[config.mk]
export PLATFORM = asap7
export DESIGN_NAME = branch_resolve
export DESIGN_NICKNAME = d
export VERILOG_FILES = /design/src/rtl/branch_resolve.sv
export SDC_FILE = /design/constraint.sdc
export NUM_CORES = 1
export LEC_CHECK = 0
export BUFFER_PORTS_ARGS = -buffer_cell BUFx2_ASAP7_75t_R
export CAP_MARGIN = 20
export CORE_MARGIN = 1
export CORE_UTILIZATION = 55
export CORNER = TC
export CTS_CLUSTER_DIAMETER = 25
export DETAILED_ROUTE_END_ITERATION = 10
export PLACE_DENSITY = 0.81
export REMOVE_ABC_BUFFERS = 1
export SETUP_SLACK_MARGIN = 15.0
export SYNTH_ARGS = -nofsm -noshare
export SYNTH_HDL_FRONTEND = slang
export SYNTH_SLANG_ARGS = --single-unit
[constraint.sdc]
# times in ps, capacitances in fF
create_clock -name clk_i -period 1090 [get_ports clk_i]
set_input_delay 54.5 -clock clk_i [delete_from_list [all_inputs] [get_ports clk_i]]
set_output_delay 54.5 -clock clk_i [all_outputs]
set_load 2 [all_outputs]
[src/rtl/branch_resolve.sv]
// Branch resolution for the execute stage: detects mispredicts, issues a held
// fetch redirect with a one-cycle pipeline flush, and trains a bimodal BHT.
module branch_resolve #(
    parameter int unsigned BHT_IDX_W = 4,
    parameter logic [1:0]  RESET_CTR = 2'b01
) (
    input  logic        clk_i,
    input  logic        rstn_i,

    input  logic        ex_valid_i,
    input  logic        ex_is_cond_i,
    input  logic [31:0] ex_pc_i,
    input  logic [31:0] ex_target_i,
    input  logic        do_branch_i,
    input  logic        ex_pred_taken_i,
    input  logic [31:0] ex_pred_target_i,

    output logic        redirect_valid_o,
    output logic [31:0] redirect_pc_o,
    input  logic        redirect_ready_i,
    output logic        flush_o,

    input  logic [31:0] fetch_pc_i,
    output logic        bht_taken_o,

    output logic [31:0] stat_branch_o,
    output logic [31:0] stat_mispred_o
);

    localparam int unsigned PC_W  = 32;
    localparam int unsigned CTR_W = 2;
    localparam int unsigned BHT_N = 2 ** BHT_IDX_W;

    logic [PC_W-1:0]      seq_pc_c;
    logic [PC_W-1:0]      actual_next_c;
    logic [PC_W-1:0]      pred_next_c;
    logic                 accept_c;
    logic                 mispredict_c;
    logic                 cond_upd_c;
    logic                 handshake_c;
    logic [BHT_IDX_W-1:0] upd_idx_c;
    logic [BHT_IDX_W-1:0] fetch_idx_c;
    logic [CTR_W-1:0]     upd_ctr_c;
    logic [CTR_W-1:0]     ctr_next_c;

    logic                 redirect_valid_d;
    logic [PC_W-1:0]      redirect_pc_d;
    logic                 flush_d;
    logic [PC_W-1:0]      stat_branch_d;
    logic [PC_W-1:0]      stat_mispred_d;

    logic [CTR_W-1:0]     bht_q [BHT_N];

    // Resolve the instruction in EX against the prediction it carried from fetch.
    always_comb begin
        seq_pc_c      = ex_pc_i + 32'd4;
        actual_next_c = do_branch_i     ? ex_target_i      : seq_pc_c;
        pred_next_c   = ex_pred_taken_i ? ex_pred_target_i : seq_pc_c;
        // EX contents behind a pending redirect are wrong-path and must not act.
        accept_c      = ex_valid_i & ~redirect_valid_o;
        mispredict_c  = accept_c & (actual_next_c != pred_next_c);
        cond_upd_c    = accept_c & ex_is_cond_i;
        handshake_c   = redirect_valid_o & redirect_ready_i;
    end

    // Saturating counter update for the resolving branch.
    always_comb begin
        upd_idx_c   = ex_pc_i[BHT_IDX_W+1:2];
        fetch_idx_c = fetch_pc_i[BHT_IDX_W+1:2];
        upd_ctr_c   = bht_q[upd_idx_c];
        ctr_next_c  = upd_ctr_c;
        if (do_branch_i) begin
            if (upd_ctr_c != 2'd3) ctr_next_c = CTR_W'(upd_ctr_c + 2'd1);
        end else begin
            if (upd_ctr_c != 2'd0) ctr_next_c = CTR_W'(upd_ctr_c - 2'd1);
        end
    end

    // Fetch sees the stored value; a same-cycle update lands at the edge.
    assign bht_taken_o = bht_q[fetch_idx_c][1];

    // Next-state for the redirect handshake, flush pulse and event counters.
    always_comb begin
        redirect_valid_d = redirect_valid_o;
        redirect_pc_d    = redirect_pc_o;
        flush_d          = 1'b0;
        stat_branch_d    = stat_branch_o;
        stat_mispred_d   = stat_mispred_o;

        if (handshake_c) begin
            redirect_valid_d = 1'b0;
        end
        // A mispredict can only be accepted while no redirect is outstanding.
        if (mispredict_c) begin
            redirect_valid_d = 1'b1;
            redirect_pc_d    = actual_next_c;
            flush_d          = 1'b1;
            stat_mispred_d   = stat_mispred_o + 32'd1;
        end
        if (cond_upd_c) begin
            stat_branch_d = stat_branch_o + 32'd1;
        end
    end

    always_ff @(posedge clk_i) begin
        if (!rstn_i) begin
            redirect_valid_o <= 1'b0;
            redirect_pc_o    <= '0;
            flush_o          <= 1'b0;
            stat_branch_o    <= '0;
            stat_mispred_o   <= '0;
        end else begin
            redirect_valid_o <= redirect_valid_d;
            redirect_pc_o    <= redirect_pc_d;
            flush_o          <= flush_d;
            stat_branch_o    <= stat_branch_d;
            stat_mispred_o   <= stat_mispred_d;
        end
    end

    always_ff @(posedge clk_i) begin
        if (!rstn_i) begin
            for (int i = 0; i < int'(BHT_N); i++) begin
                bht_q[i] <= RESET_CTR;
            end
        end else if (cond_upd_c) begin
            bht_q[upd_idx_c] <= ctr_next_c;
        end
    end

endmodule

Word level (Yosys, flattened, before mapping). Memories as Yosys holds them, arrays and structs flattened. Cells that the tools add are included.

Add/subtract/negate cells: 5. Equal/unequal tests: 2. Multiplexer cells: 15. Bitwise logic cells: 5. Reductions and logical operators: 3.

Operator list (count): 32-bit by 1-bit adder with 32-bit output, second input constant (2); 32-bit two-way mux (2); 32-bit by 3-bit adder with 32-bit output, second input constant (1); 32-bit != test (1); 1-bit two-way mux (8); 2-bit two-way mux (4); 1-bit AND (4); 4-bit two-way mux (1); 2-bit nonzero test (2); 2-bit by 1-bit adder with 2-bit output, second input constant (1); 2-bit != test, second input constant (1); 2-bit OR reduction (1); 2-bit by 1-bit subtractor with 2-bit output, second input constant (1); 1-bit inverter (1).

Register bits after elaboration: 98. Memory bits (writable): 32. Input bits: 135. Output and inout bits: 99. Logic and storage cells: 36. Memories kept: 1.

Memories: bht_q (depth 16, width 2, rd ports 2, clocked after memory_dff 0, wr ports 16, RTL line 52) `logic [CTR_W-1:0] bht_q [BHT_N];`.

Longest topological paths before layout. Gate-level depths: netlist of the first run.

Word-level depth: 8. Mapped depth: 17. Gate-level depth less buffers: 11.

Worst setup path before layout of the first run. No wires, ideal clock.

Kind: input to register. From: input port ex_pc_i[6]. To: register stat_mispred_o[29]. Setup time: 20.1 ps. Arrival: 526.8 ps. Data required time: 1069.9 ps. Setup slack: 543.1 ps. Cell stages on the path: 16. Path buffers: 6. Path through: BUFx4f AND4x1 BUFx3 AND4x1 BUFx4f NOR3x1 OR4x1 XOR2x2 AND5x1 AND4x1 AND5x1 AO21x1 BUFx3 BUFx4f BUFx6f OA211x2.

Cells in the longest elaborated chain, start to end: 4. Elaborated cells on any way between the ends: 5. Those cells by class: add/sub (1); eq/ne (1); mux (2); bitwise (1).

Ends and longest elaborated chain: start, declared (RTL line 12) `input logic [31:0] ex_pc_i,`; 32-bit by 3-bit adder with 32-bit output * (RTL line 56) `seq_pc_c = ex_pc_i + 32'd4;`; 32-bit two-way mux (on tied branches) (RTL line 57, 58); 32-bit != test * (RTL line 61) `mispredict_c = accept_c & (actual_next_c != pred_next_c);`; 1-bit AND * (RTL line 61); end signal, assigned (RTL line 117) `stat_mispred_o <= stat_mispred_d;`; end, declared (RTL line 27) `output logic [31:0] stat_mispred_o`.

Every way passes the cells marked *; elsewhere a longest branch is shown, timed or not. A chain may end at the register's enable or synchronous reset.

Worst setup path after layout of the first run.
From: input port ex_pred_taken_i. To: register stat_mispred_o[24].

Cells in the longest elaborated chain, start to end: 3.

Ends and longest elaborated chain: start, declared (RTL line 15) `input logic ex_pred_taken_i,`; 32-bit two-way mux (RTL line 58) `pred_next_c = ex_pred_taken_i ? ex_pred_target_i : seq_pc_c;`; 32-bit != test (RTL line 61); 1-bit AND (RTL line 61).

No other way between the ends.

==> run summary, run 1 <==
STA puts the critical path data arrival time at 796 ps. The clock tree root buffer cell is BUFx4_ASAP7_75t_R. The die extent in x is 18.5 um.

Dividing the final minimum period by the clock period gives 0.671. The first-pass GRT wire length came out at 5.42 mm. The post-synthesis to final-layout area growth is 12.0%. The clock sink count came out at 130. The I/O pin total came out at 234. The number of warnings printed during yosys synthesis came out at 1. The share of final-layout standard cells stronger than drive strength 1 came out at 0.379. Summed over all layers, the global routing overflow is 0.

The number of global-route vias before repair came to 11000. Once layout is complete, the utilization of the core stands at 0.627. Buffers placed on the I/O ports in this run total 205. Wires add up to 3.50 mm. Once the clock tree was built, the resizer swapped 0 gates to a different size. The number of buffers between clock root and the deepest sink came out at 2. The H-tree generated during clock tree synthesis spans 4 levels. In this run the cell area of the synthesized design comes to 149 um^2. The largest fanout of any net on the critical path is 50. The smallest clock period supported by the final layout is computed as 731 ps. The flip-flop and latch count after synthesis is 130. The initial utilization of the core area, before any placement, comes to 0.560.

Leaving out fill and tap cells, the most frequent cells in the layout are BUFx2_ASAP7_75t_R, INVx1_ASAP7_75t_R, DFFHQNx1_ASAP7_75t_R. Of the total power, registers draw 0.385. The half-perimeter wire length after placement came out at 2.58 mm. The worst register-to-register path has a depth of 11.

The number of nets in the layout came out at 1575. The via-per-instance ratio came out at 7.82. TritonCTS built the clock tree. The count of antenna-violating nets left after detailed routing is 0. The sum of negative setup slack came out at 0 ps. The power per cell area is 2300 nW/um^2. Routability-driven placement finished with a final weighted congestion of 0.564. The post-synthesis area per instance came out at 0.115 um^2. In this run the critical register-to-register path is captured at stat_branch_o[31]. The maximum number of pins on one net before global-route repair is 133. The endpoint of the worst hold path is redirect_valid_o. The area enclosed by the die boundary is 341 um^2. The startpoint identified for the worst register-to-register timing path is stat_branch_o[4]. Measured along the y axis, the die boundary spans 18.5 um. VDD sags by at most 1610 uV. For this run, the total global-route usage over all layers was measured as 0.121.

In this run the core area contains 60 standard-cell rows. The share of total power dissipated in combinational logic is 0.223. The design internal power came out at 0.268 mW. Setup violations remaining at the end of the flow were counted as 0. The detailed-route wire length per cell came out at 2.22 um. The latest clock arrival within the worst-skew pair is 85 ps. The number of cells on the worst hold path came out at 4. The register-to-register path setup slack came out at 552 ps. The dominant synthesized flop cell is DFFHQNx1_ASAP7_75t_R. The analysis attributes to cell leakage a power of 149 nW. The number of distinct library cell variants in the gate-level netlist after synthesis is 39. The synthesized netlist cell count is 1293. The worst setup path is of the in -> reg kind. The net switching share of the total power is 0.303. The share of async-settable or async-resettable flops after synthesis is 0.

The library cell used most frequently in the layout, excluding fill and tap cells, is BUFx2_ASAP7_75t_R. For this design the total switching power over the nets is 0.116 mW. In this run the most critical hold path is launched from redirect_ready_i. Headroom to the max-slew limit came out at 0.297. The proportion of power drawn by the clock network is 0.392. The number of diodes is 0. After clock tree synthesis, the clock-pin slew on the worst setup and hold paths is 17 ps. Of the synthesized area, sequential elements account for 0.254.

The vias after detailed routing is 12300. STA classifies the critical path startpoint as an input pin. The flow ran to the end, and the final reports show no timing, DRC or antenna violations.

The total setup buffers inserted after CTS came out at 0. The total power of the final layout came out at 0.384 mW. STA classifies the critical path endpoint as a flop.

The starting DRC count in detailed routing is 302. The path class of the lowest-slack min-delay path is in -> reg. The number of optimization iterations in the first detailed-route pass is 4. The floorplan step defined a core boundary enclosing 266 um^2. The count of endpoints failing hold in the final timing report came out at 0. The post-route DRC violation count came out at 0.

The number of clock buffers inserted by TritonCTS is 17. At the pin with the least slew margin, the transition time is 225 ps. Setup repair after global routing left no endpoint under its margin. The worst clock skew is 6.24 ps. The required time reported for the critical path endpoint is 1154 ps. The achievable clock frequency came out at 1370 MHz. The max-capacitance violation count is 0. The final-report max-slew violation count is 0.
Yosys cell counts, drive strengths merged, types with 5 or more instances:
| library cell | number | area, um^2 |
|---|---|---|
| INV | 187 | 8.18 |
| DFFHQN | 130 | 37.9 |
| AND3 | 102 | 8.92 |
| NAND2 | 94 | 8.22 |
| BUF | 83 | 6.71 |
| OR3 | 69 | 6.04 |
| AND2 | 68 | 5.95 |
| OA211 | 68 | 7.93 |
| XNOR2 | 52 | 8.35 |
| OR4 | 48 | 4.90 |
| AO21 | 47 | 4.11 |
| AND4 | 45 | 4.59 |
| OR2 | 43 | 3.76 |
| OA21 | 32 | 3.27 |
| XOR2 | 32 | 5.13 |
| NOR2 | 29 | 2.54 |
| OAI21 | 28 | 3.27 |
| AOI21 | 25 | 2.92 |
| OR5 | 22 | 2.57 |
| AND5 | 18 | 2.27 |
| OAI22 | 11 | 1.60 |
| AOI211 | 10 | 1.75 |
| NOR3 | 10 | 1.60 |
| AO221 | 8 | 1.17 |
| NAND3 | 6 | 0.962 |
| AOI22 | 5 | 0.729 |
power by group through the flow:
stage	logic, mW	clock network, mW	registers, mW
finish	0.0857	0.151	0.148
global route	0.0892	0.156	0.148
CTS	0.0853	0.151	0.148
detailed placement	0.0849	0	0.153
global placement	0.0843	0	0.153
floorplan	0.0569	0	0.152
repair_timing:
action	in CTS	in global routing
endpoints found under the setup margin	0	0
hold buffers	1	0
hold endpoints to repair	1	0
critical path, stage by stage:
cell and delay [ps]:
BUFx2_ASAP7_75t_R 90, INVx1_ASAP7_75t_R 99, NAND2x1_ASAP7_75t_R 82, NOR3x1_ASAP7_75t_R 32
OR5x1_ASAP7_75t_R 47, OR4x1_ASAP7_75t_R 37, OR5x1_ASAP7_75t_R 60, NOR3x1_ASAP7_75t_R 18
AND5x1_ASAP7_75t_R 51, AO21x2_ASAP7_75t_R 92, BUFx6f_ASAP7_75t_R 56, OR4x1_ASAP7_75t_R 31
AND3x1_ASAP7_75t_R 26
routing by layer:
layer | vias up | track usage | wire (um)
M3 | 888 | 0.231 | 1610
M7 | - | 0 | 0
M1 | 4800 | - | -
M4 | 135 | 0.0391 | 440
M5 | 0 | 0.0369 | 152
M6 | 0 | 0 | 0
M2 | 6479 | 0.284 | 1290
metrics by stage:
step	instance area, um^2	hold WS, ps	cells	setup WS, ps
after floorplan	142	56.3	1210	243
after global placement	161	58.5	1540	291
after detailed placement	161	60.1	1540	283
after CTS	167	12.8	1573	369
after global routing	167	13.7	1573	341
final	167	15.0	1573	359
worst max path at each step:
| stage | startpoint | to | slack (ps) | depth (start not counted) |
|---|---|---|---|---|
| after CTS | ex_pred_taken_i | stat_mispred_o[24] | 369 | 13 |
| final | ex_pred_taken_i | stat_mispred_o[24] | 359 | 13 |
| after floorplan | do_branch_i | redirect_pc_o[0] | 243 | 11 |
| after global routing | ex_pred_taken_i | stat_mispred_o[24] | 341 | 13 |
| after global placement | ex_pred_taken_i | stat_mispred_o[24] | 291 | 13 |
| after detailed placement | ex_pred_taken_i | stat_mispred_o[24] | 283 | 13 |
flip-flops by register name, indices dropped and copies added (netlist names):
signal            cells
redirect_pc_o        32
flush_o               1
stat_branch_o        32
bht_q                32
stat_mispred_o       32
redirect_valid_o      1
layout make-up:
type	instances	area (um^2)
Clock buffer	20	3.99
Sequential cell	130	37.9
Clock inverter	12	1.40
Fill cell	1449	99.2
Inverter	187	8.19
Multi-Input combinational cell	893	96.2
Tap cell	120	3.50
Timing Repair Buffer	211	15.6
cell families after synthesis:
family | count (synthesis) | share of synthesized area
simple gates | 554 | 0.351
buf+inv | 270 | 0.0999
compound gates | 253 | 0.202
flops | 130 | 0.254
xor+xnor | 84 | 0.0905
fa+ha+maj | 2 | 0.00176
No activity file was read; power rests on OpenSTA's default activity.
==> inputs of run 2 (changes only) <==
ABC_AREA = 1   (was default)
CORE_UTILIZATION = 52   (was 55)
PLACE_DENSITY = 0.79   (was 0.81)
clock period = 650 ps   (was 1090 ps; I/O delays follow)
==> run summary, run 2 <==
Crit-path cells: BUFx2, NAND2x2, NOR2x2, NAND2x1, NOR2x2, XNOR2x2, AOI21x1, XNOR2x2, INVx1, OAI21x1, NOR2x1, NAND2x1, NOR3x2, BUFx6f, OAI21x1, AOI21x1 (was BUFx2, INVx1, NAND2x1, NOR3x1, OR5x1, OR4x1, OR5x1, NOR3x1, AND5x1, AO21x2, BUFx6f, OR4x1, AND3x1). The number of cells on the worst reg-to-reg path came out at 14 (was 11). The largest stage delay on the critical path is 55 ps (was 99 ps). The worst-case setup slack after placement came out at 124 ps (was 283 ps). The register clock-pin slew on the reported worst setup and hold paths is 15 ps (was 17 ps). The endpoint kind of the worst setup timing path is a flop (unchanged). The detailed-route wire length per cell came out at 2.15 um (was 2.22 um). The buffering stage count on the worst path with inverters included came out at 3 (unchanged). The clock sink count came out at 130 (unchanged).

The area of the mapped netlist came out at 163 um^2 (was 149 um^2). The core area came to 310 um^2 (was 266 um^2). The number of warnings printed during yosys synthesis was 1 (unchanged).

The final-report max-slew violation count is 0 (unchanged). The achievable clock frequency came out at 2200 MHz. The share of async-settable or async-resettable flops after synthesis came out at 0 (unchanged). The count of antenna-violating nets left after detailed routing came out at 0 (unchanged).

Result of the run: finished, final reports clean (unchanged). The total of endpoints with negative setup slack in the final report came out at 0 (unchanged). The max-capacitance violation count came to 0 (unchanged).

The starting DRC count in detailed routing was 218 (was 302). The total power of the final layout is 0.690 mW (was 0.384 mW). The first-pass GRT wire length came out at 5.64 mm (was 5.42 mm). The number of distinct library cell variants in the gate-level netlist after synthesis is 40 (was 39). The die height came to 19.7 um (was 18.5 um). The half-perimeter wire length after placement is 2.75 mm (was 2.58 mm). The category of the most critical setup path is in -> reg (unchanged). The post-route DRC violation count came out at 0 (unchanged). Most frequent cells in the layout: BUFx2_ASAP7_75t_R, INVx1_ASAP7_75t_R, NOR2x1_ASAP7_75t_R (was BUFx2_ASAP7_75t_R, INVx1_ASAP7_75t_R, DFFHQNx1_ASAP7_75t_R).

The highest layer used for signal routing was M5 (unchanged). The count of endpoints failing hold in the final timing report is 0 (unchanged). The weighted congestion reported at the end of routability-driven placement is 0.565 (was 0.564). The area enclosed by the die boundary came to 387 um^2 (was 341 um^2).

The number of diodes came out at 0 (unchanged). The dominant synthesized flop cell is DFFHQNx1_ASAP7_75t_R (unchanged). The endpoint of the worst hold path is redirect_pc_o[7] (was redirect_valid_o). The final period utilization came out at 0.700. The post-synthesis to final-layout area growth came out at 12.9% (was 12.0%).

The flip-flop and latch count after synthesis was 130 (unchanged). The worst-case setup margin in the final layout is 195 ps (was 359 ps). The synthesized netlist cell count was 1356 (was 1293). The reported leakage power is 153 nW (was 149 nW).

The final critical-path required period came out at 455 ps. Unrepaired setup endpoints after global routing: no (unchanged). The port buffer count was 205 (unchanged). The cell type with the largest total area after synthesis is DFFHQNx1_ASAP7_75t_R (unchanged). The most common library cell in the layout ignoring fill and taps is BUFx2_ASAP7_75t_R (unchanged). The die extent in x came out at 19.7 um (was 18.5 um). The transition time at the pin with the least slew margin came to 249 ps (was 225 ps). The register area share after synthesis was 0.233 (was 0.254). The highest ir drop seen on vdd is 1790 uV (was 1610 uV). The number of rows created at floorplan is 65 (was 60). The worst clock skew came out at 6.11 ps (was 6.24 ps).

The number of clock buffers inserted by TritonCTS came out at 17 (unchanged). The reg-to-reg critical path startpoint is stat_mispred_o[0] (was stat_branch_o[4]). The share of final-layout standard cells stronger than drive strength 1 is 0.313 (was 0.379). The path class of the lowest-slack min-delay path is in -> reg (unchanged). The total wire length is 3.61 mm (was 3.50 mm). The final hold slack was 2.16 ps (was 15.0 ps). The headroom to the max-slew limit is 0.222 (was 0.297). The overall fraction of global-route tracks in use came out at 0.114 (was 0.121).

The critical register-to-register path endpoint is stat_mispred_o[31] (was stat_branch_o[31]). The clock tree root buffer cell is BUFx4_ASAP7_75t_R (unchanged). The arrival time of the worst setup path is 515 ps (was 796 ps). The number of optimization iterations in the first detailed-route pass is 4 (unchanged). Leading cell types by count after synthesis: INVx1_ASAP7_75t_R, NOR2x1_ASAP7_75t_R, NAND2x1_ASAP7_75t_R (was INVx1_ASAP7_75t_R, DFFHQNx1_ASAP7_75t_R, AND3x1_ASAP7_75t_R). The total setup buffers inserted after CTS is 0 (unchanged). The via-per-instance ratio is 7.17 (was 7.82). The startpoint of the tightest hold check path is ex_target_i[7] (was redirect_ready_i). The sum of negative setup slack is 0 ps (unchanged). The required time reported for the critical path endpoint came out at 710 ps (was 1154 ps). The most instantiated library cell after synthesis is INVx1_ASAP7_75t_R (unchanged).

The amount of wire on M4 after detailed routing is 324 um (was 440 um). The latest clock arrival within the worst-skew pair is 88 ps (was 85 ps). The standard cell with the maximum stage delay on the critical path is BUFx6f_ASAP7_75t_R (was INVx1_ASAP7_75t_R). The power per cell area is 3760 nW/um^2 (was 2300 nW/um^2). The kind of cell adding the most delay to the critical path is simple AND/OR/NAND/NOR gates (unchanged). The number of buffers between clock root and the deepest sink came out at 2 (unchanged). The register-to-register path setup slack came out at 209 ps (was 552 ps). The largest fanout of any net on the critical path came out at 35 (was 50). The residual overflow from global routing is 0 (unchanged). The clock tree from TritonCTS is done (unchanged). The I/O pin total is 234 (unchanged). The length of routed M3 wiring was 1.76 mm (was 1.61 mm). The M2 layer wirelength in the final routing is 1.34 mm (was 1.29 mm). The starting utilization of the core area is 0.525 (was 0.560). The number of cells on the worst hold path is 5 (was 4). The kind of start point of the critical path is an input pin (unchanged). The post-synthesis area per instance came out at 0.120 um^2 (was 0.115 um^2).

The vias after detailed routing is 12100 (was 12300). The area share of the leading cell type in the synthesized netlist came to 0.233 (was 0.254). Dominant cells by area after synthesis: DFFHQNx1_ASAP7_75t_R, AOI21x1_ASAP7_75t_R, XOR2x2_ASAP7_75t_R, NOR2x1_ASAP7_75t_R, NAND3x1_ASAP7_75t_R (was DFFHQNx1_ASAP7_75t_R, AND3x1_ASAP7_75t_R, NAND2x1_ASAP7_75t_R, INVx1_ASAP7_75t_R, XNOR2x2_ASAP7_75t_R). The number of global-route vias before repair was 11400 (was 11000). The maximum number of pins on one net before global-route repair is 72 (was 133). The number of nets in the layout is 1676 (was 1575). The deepest level of the CTS H-tree is 4 (unchanged).
-- run 2: cell types whose count changed after synthesis, moves of 41 or more --
cell,delta
NOR2x1_ASAP7_75t_R,+125
AOI21x1_ASAP7_75t_R,+101
NAND3x1_ASAP7_75t_R,+78
AND3x1_ASAP7_75t_R,-68
OA211x2_ASAP7_75t_R,-67
OAI21x1_ASAP7_75t_R,+61
OR3x1_ASAP7_75t_R,-60
XOR2x2_ASAP7_75t_R,+53
OR4x1_ASAP7_75t_R,-43
NAND2x1_ASAP7_75t_R,+41
OR2x2_ASAP7_75t_R,-41
-- run 2: worst register-to-register path: stages, from the launching register on --
cell and delay, ps:
DFFHQNx1_ASAP7_75t_R 69, NOR2x1_ASAP7_75t_R 27, NAND2x1_ASAP7_75t_R 22, NOR2x1_ASAP7_75t_R 20, NAND2x1_ASAP7_75t_R 21, NOR2x1_ASAP7_75t_R 20, NAND2x1_ASAP7_75t_R 23, NOR2x1_ASAP7_75t_R 27
AND3x1_ASAP7_75t_R 34, NAND2x1_ASAP7_75t_R 45, NOR3x1_ASAP7_75t_R 39, NAND2x1_ASAP7_75t_R 20, XOR2x2_ASAP7_75t_R 30, NAND3x1_ASAP7_75t_R 18, AOI21x1_ASAP7_75t_R 14
-- run 2: area by class of cell --
| cell class | instances | area [um^2] |
|---|---|---|
| Timing Repair Buffer | 231 | 17.2 |
| Fill cell | 1649 | 126 |
| Sequential cell | 130 | 37.9 |
| Multi-Input combinational cell | 970 | 110 |
| Inverter | 191 | 8.47 |
| Clock buffer | 26 | 5.51 |
| Tap cell | 130 | 3.79 |
| Clock inverter | 6 | 0.962 |
-- run 2: timing repair --
item / 4_1_cts / 5_1_grt
hold endpoints to repair: 10 / 3
endpoints found under the setup margin: 0 / 0
gates resized for setup: 0 / 0
hold buffers: 11 / 3
-- run 2: worst max-delay path by stage --
| stage | start | endpoint | slack, ps | cells past startpoint |
|---|---|---|---|---|
| final | ex_pc_i[2] | redirect_pc_o[1] | 195 | 16 |
| after global routing | ex_pc_i[2] | redirect_valid_o | 180 | 17 |
| after CTS | ex_pc_i[2] | redirect_valid_o | 205 | 17 |
| after detailed placement | ex_pc_i[2] | redirect_pc_o[16] | 124 | 16 |
| after global placement | ex_pc_i[2] | redirect_pc_o[7] | 129 | 15 |
| after floorplan | do_branch_i | redirect_valid_o | -218 | 11 |
-- run 2: logic make-up after synthesis --
family,after synthesis,share of synthesized area
compound gates,327,0.231
xor+xnor,111,0.110
fa+ha+maj,2,0.00161
buf+inv,256,0.0925
flops,130,0.233
simple gates,530,0.332
-- run 2: metrics by stage --
stage,utilization,instance area (um^2),std cells
2_1_floorplan,-,156,1291
3_3_place_gp,0.568,176,1638
3_5_place_dp,0.568,176,1638
4_1_cts,0.592,183,1681
5_1_grt,0.592,184,1684
6_report,0.592,184,1684
-- run 2: power by group --
part	total, mW	leakage (nW)	internal (mW)	switching [mW]
registers	0.247	28.5	0.244	0.00215
clock network	0.288	8.91	0.181	0.107
logic	0.156	116	0.0650	0.0905
-- run 2: per-layer routing --
layer  vias to the layer above  global-route usage
M7                           -                   0
M6                           0                   0
M5                           0              0.0384
M4                         164              0.0290
M3                         684               0.233
M2                        6472               0.252
M1                        4757                   -
==> inputs of run 3 (changes only) <==
ABC_AREA = 0   (was 1)
PLACE_DENSITY = 0.8   (was 0.79)
clock period = 400 ps   (was 650 ps; I/O delays follow)
==> run summary, run 3 (synthesis results as in run 1) <==
The total wire length is 4.21 mm (was 3.61 mm). The length of routed M3 wiring was 2.08 mm (was 1.76 mm). Timing would allow up to 2190 MHz.

The number of optimization iterations in the first detailed-route pass is 4 (unchanged). Unrepaired setup endpoints after global routing: yes (was no). The endpoint kind of the worst setup timing path is a flop (unchanged). Result of the run: finished with violations (was finished, final reports clean). The number of cells on the worst reg-to-reg path is 11 (was 14). Most frequent cells in the layout: BUFx3_ASAP7_75t_R, BUFx2_ASAP7_75t_R, INVx1_ASAP7_75t_R (was BUFx2_ASAP7_75t_R, INVx1_ASAP7_75t_R, NOR2x1_ASAP7_75t_R).

The max-capacitance violation count is 0 (unchanged). The total placed instance area is 185 um^2 (was 176 um^2). The headroom to the max-slew limit is 0.666 (was 0.222).

The category of the most critical setup path is reg -> reg (was in -> reg). The die height is 18.9 um (was 19.7 um). The first-pass GRT wire length is 6.47 mm (was 5.64 mm). The area enclosed by the die boundary came to 358 um^2 (was 387 um^2).

The die extent in x is 18.9 um (was 19.7 um). The count of antenna-violating nets left after detailed routing came to 0 (unchanged). The amount of wire on M4 after detailed routing came out at 543 um (was 324 um). The reported leakage power came to 205 nW (was 153 nW).

The clock tree root buffer cell is BUFx4_ASAP7_75t_R (unchanged). The clock sink count came out at 130 (unchanged). The latest clock arrival within the worst-skew pair is 86 ps (was 88 ps).

The starting utilization of the core area came out at 0.528 (was 0.525). The transition time at the pin with the least slew margin is 107 ps (was 249 ps). The count of endpoints failing hold in the final timing report is 0 (unchanged). The total of endpoints with negative setup slack in the final report came to 71 (was 0). The clock tree from TritonCTS is done (unchanged). The number of instances in the placed design is 1798 (was 1638).

The via-per-instance ratio came out at 7.52 (was 7.17). The post-synthesis to final-layout area growth is 35.2% (was 12.9%). The register-to-register path setup slack is -57 ps (was 209 ps). The largest fanout of any net on the critical path was 2 (was 35).

The worst-case setup margin in the final layout came out at -56.9 ps (was 195 ps). The weighted congestion reported at the end of routability-driven placement came out at 0.599 (was 0.565). The reg-to-reg critical path startpoint is stat_branch_o[4] (was stat_mispred_o[0]). The required time reported for the critical path endpoint is 470 ps (was 710 ps). The buffering stage count on the worst path with inverters included came out at 0 (was 3). The number of global-route vias before repair came out at 13200 (was 11400).

The path class of the lowest-slack min-delay path is in -> reg (unchanged). The arrival time of the worst setup path came out at 527 ps (was 515 ps). The largest stage delay on the critical path is 52 ps (was 55 ps). The final hold slack came out at 7.09 ps (was 2.16 ps).

The most common library cell in the layout ignoring fill and taps is BUFx3_ASAP7_75t_R (was BUFx2_ASAP7_75t_R). The deepest level of the CTS H-tree is 4 (unchanged). The final reports fail on negative setup slack. The final core utilization came out at 0.714 (was 0.592).

The startpoint of the tightest hold check path is ex_pc_i[4] (was ex_target_i[7]). The half-perimeter wire length after placement is 3.13 mm (was 2.75 mm). The number of nets in the layout is 1894 (was 1676). The power per cell area is 5880 nW/um^2 (was 3760 nW/um^2). The number of clock buffers inserted by TritonCTS was 17 (unchanged). The highest ir drop seen on vdd came out at 3480 uV (was 1790 uV). The maximum number of pins on one net before global-route repair was 64 (was 72). The M2 layer wirelength in the final routing is 1.42 mm (was 1.34 mm). The I/O pin total came out at 234 (unchanged). The kind of cell adding the most delay to the critical path is simple AND/OR/NAND/NOR gates (unchanged). The number of cells on the worst hold path is 5 (unchanged). The post-layout instance count excluding filler cells is 1895 (was 1684). The starting DRC count in detailed routing was 376 (was 218). The endpoint of the worst hold path was bht_q[1][0] (was redirect_pc_o[7]).

The core area is 282 um^2 (was 310 um^2). The residual overflow from global routing is 0 (unchanged). Crit-path cells: OR2x2, OR3x1, OR3x1, OR4x1, OR4x1, OR4x1, OR4x1, OR5x1, OR4x1, XNOR2x2, AND2x2 (was BUFx2, NAND2x2, NOR2x2, NAND2x1, NOR2x2, XNOR2x2, AOI21x1, XNOR2x2, INVx1, OAI21x1, NOR2x1, NAND2x1, NOR3x2, BUFx6f, OAI21x1, AOI21x1). The kind of start point of the critical path is a flop (was input pin). The standard cell with the maximum stage delay on the critical path is DFFHQNx1_ASAP7_75t_R (was BUFx6f_ASAP7_75t_R). The post-route DRC violation count was 0 (unchanged).

The number of diodes came out at 0 (unchanged). The number of rows created at floorplan came out at 62 (was 65). The final critical-path required period came out at 457 ps. The final-report max-slew violation count came out at 0 (unchanged).

The worst clock skew is 6.42 ps (was 6.11 ps). Of the available clock period, the critical path in the final layout requires 1.14. The detailed-route wire length per cell is 2.22 um (was 2.15 um). The number of fillers in the final layout came out at 1297 (was 1649).

The vias after detailed routing is 14300 (was 12100). The design area was 201 um^2 (was 184 um^2). The worst-case setup slack after placement came out at -130 ps (was 124 ps). The most numerous cell type found on the critical path is OR4x1_ASAP7_75t_R.

The critical register-to-register path endpoint is stat_branch_o[31] (was stat_mispred_o[31]). The number of buffers between clock root and the deepest sink is 2 (unchanged). The share of final-layout standard cells stronger than drive strength 1 is 0.498 (was 0.313). The overall fraction of global-route tracks in use is 0.140 (was 0.114). The port buffer count came to 205 (unchanged). The register clock-pin slew on the reported worst setup and hold paths is 15 ps (about the same).
==> run 3: cell count changes in the layout (fill, tap and decap cells not counted), moves of 61 or more <==
cell	before	now
BUFx3_ASAP7_75t_R	8	253
AOI21x1_ASAP7_75t_R	126	25
AND3x1_ASAP7_75t_R	34	100
NOR2x1_ASAP7_75t_R	154	28
NAND3x1_ASAP7_75t_R	84	6
OA211x2_ASAP7_75t_R	1	68
OAI21x1_ASAP7_75t_R	89	28
==> run 3: power breakdown <==
group | switching, mW | total, mW | internal (mW)
combinational | 0.149 | 0.319 | 0.170
clock | 0.166 | 0.463 | 0.297
sequential | 0.00400 | 0.403 | 0.399
total | 0.319 | 1.19 | 0.866
==> run 3: area by class of cell <==
| type | instances | area [um^2] | area share |
|---|---|---|---|
| Tap cell | 124 | 3.62 | 0.0179 |
| Timing Repair Buffer | 529 | 47.9 | 0.238 |
| Clock inverter | 3 | 0.262 | 0.00130 |
| Multi-Input combinational cell | 894 | 97.9 | 0.486 |
| Sequential cell | 130 | 37.9 | 0.188 |
| Inverter | 187 | 8.24 | 0.0409 |
| Clock buffer | 28 | 5.70 | 0.0283 |
==> run 3: timing repair <==
item,in CTS,in global routing
setup buffers,25,15
gates cloned,10,0
setup endpoints to repair,74,78
hold endpoints to repair,25,1
pin swaps,101,32
gates resized for setup,89,15
hold buffers,18,1
==> run 3: worst max path at each step <==
stage | start | end | slack (ps) | cells past startpoint
after floorplan | do_branch_i | redirect_pc_o[0] | -412 | 11
after global placement | ex_pc_i[4] | redirect_pc_o[5] | -128 | 14
after detailed placement | ex_pc_i[5] | redirect_pc_o[5] | -130 | 15
after CTS | stat_branch_o[3] | stat_branch_o[31] | -63 | 11
after global routing | stat_branch_o[3] | stat_branch_o[31] | -65 | 11
final | stat_branch_o[4] | stat_branch_o[31] | -57 | 11
==> run 3: metal layers <==
metal / track usage / vias up
M4: 0.0332 / 176
M1: - / 5440
M2: 0.313 / 7464
M7: 0 / -
M5: 0.0391 / 2
M6: 0 / 0
M3: 0.292 / 1169
==> run 3: worst min-delay path: stages <==
cell and delay, ps:
BUFx12f_ASAP7_75t_R 13, BUFx6f_ASAP7_75t_R 19, NOR2x1_ASAP7_75t_R 17, AND2x2_ASAP7_75t_R 24, AOI21x1_ASAP7_75t_R 11
==> run 3: stage by stage <==
step | setup TNS (ps) | power [mW]
3_3_place_gp | -7489 | 0.700
5_1_grt | -2110 | 1.21
2_1_floorplan | -23586 | 0.570
6_report | -1929 | 1.19
3_5_place_dp | -7900 | 0.702
4_1_cts | -2180 | 1.18
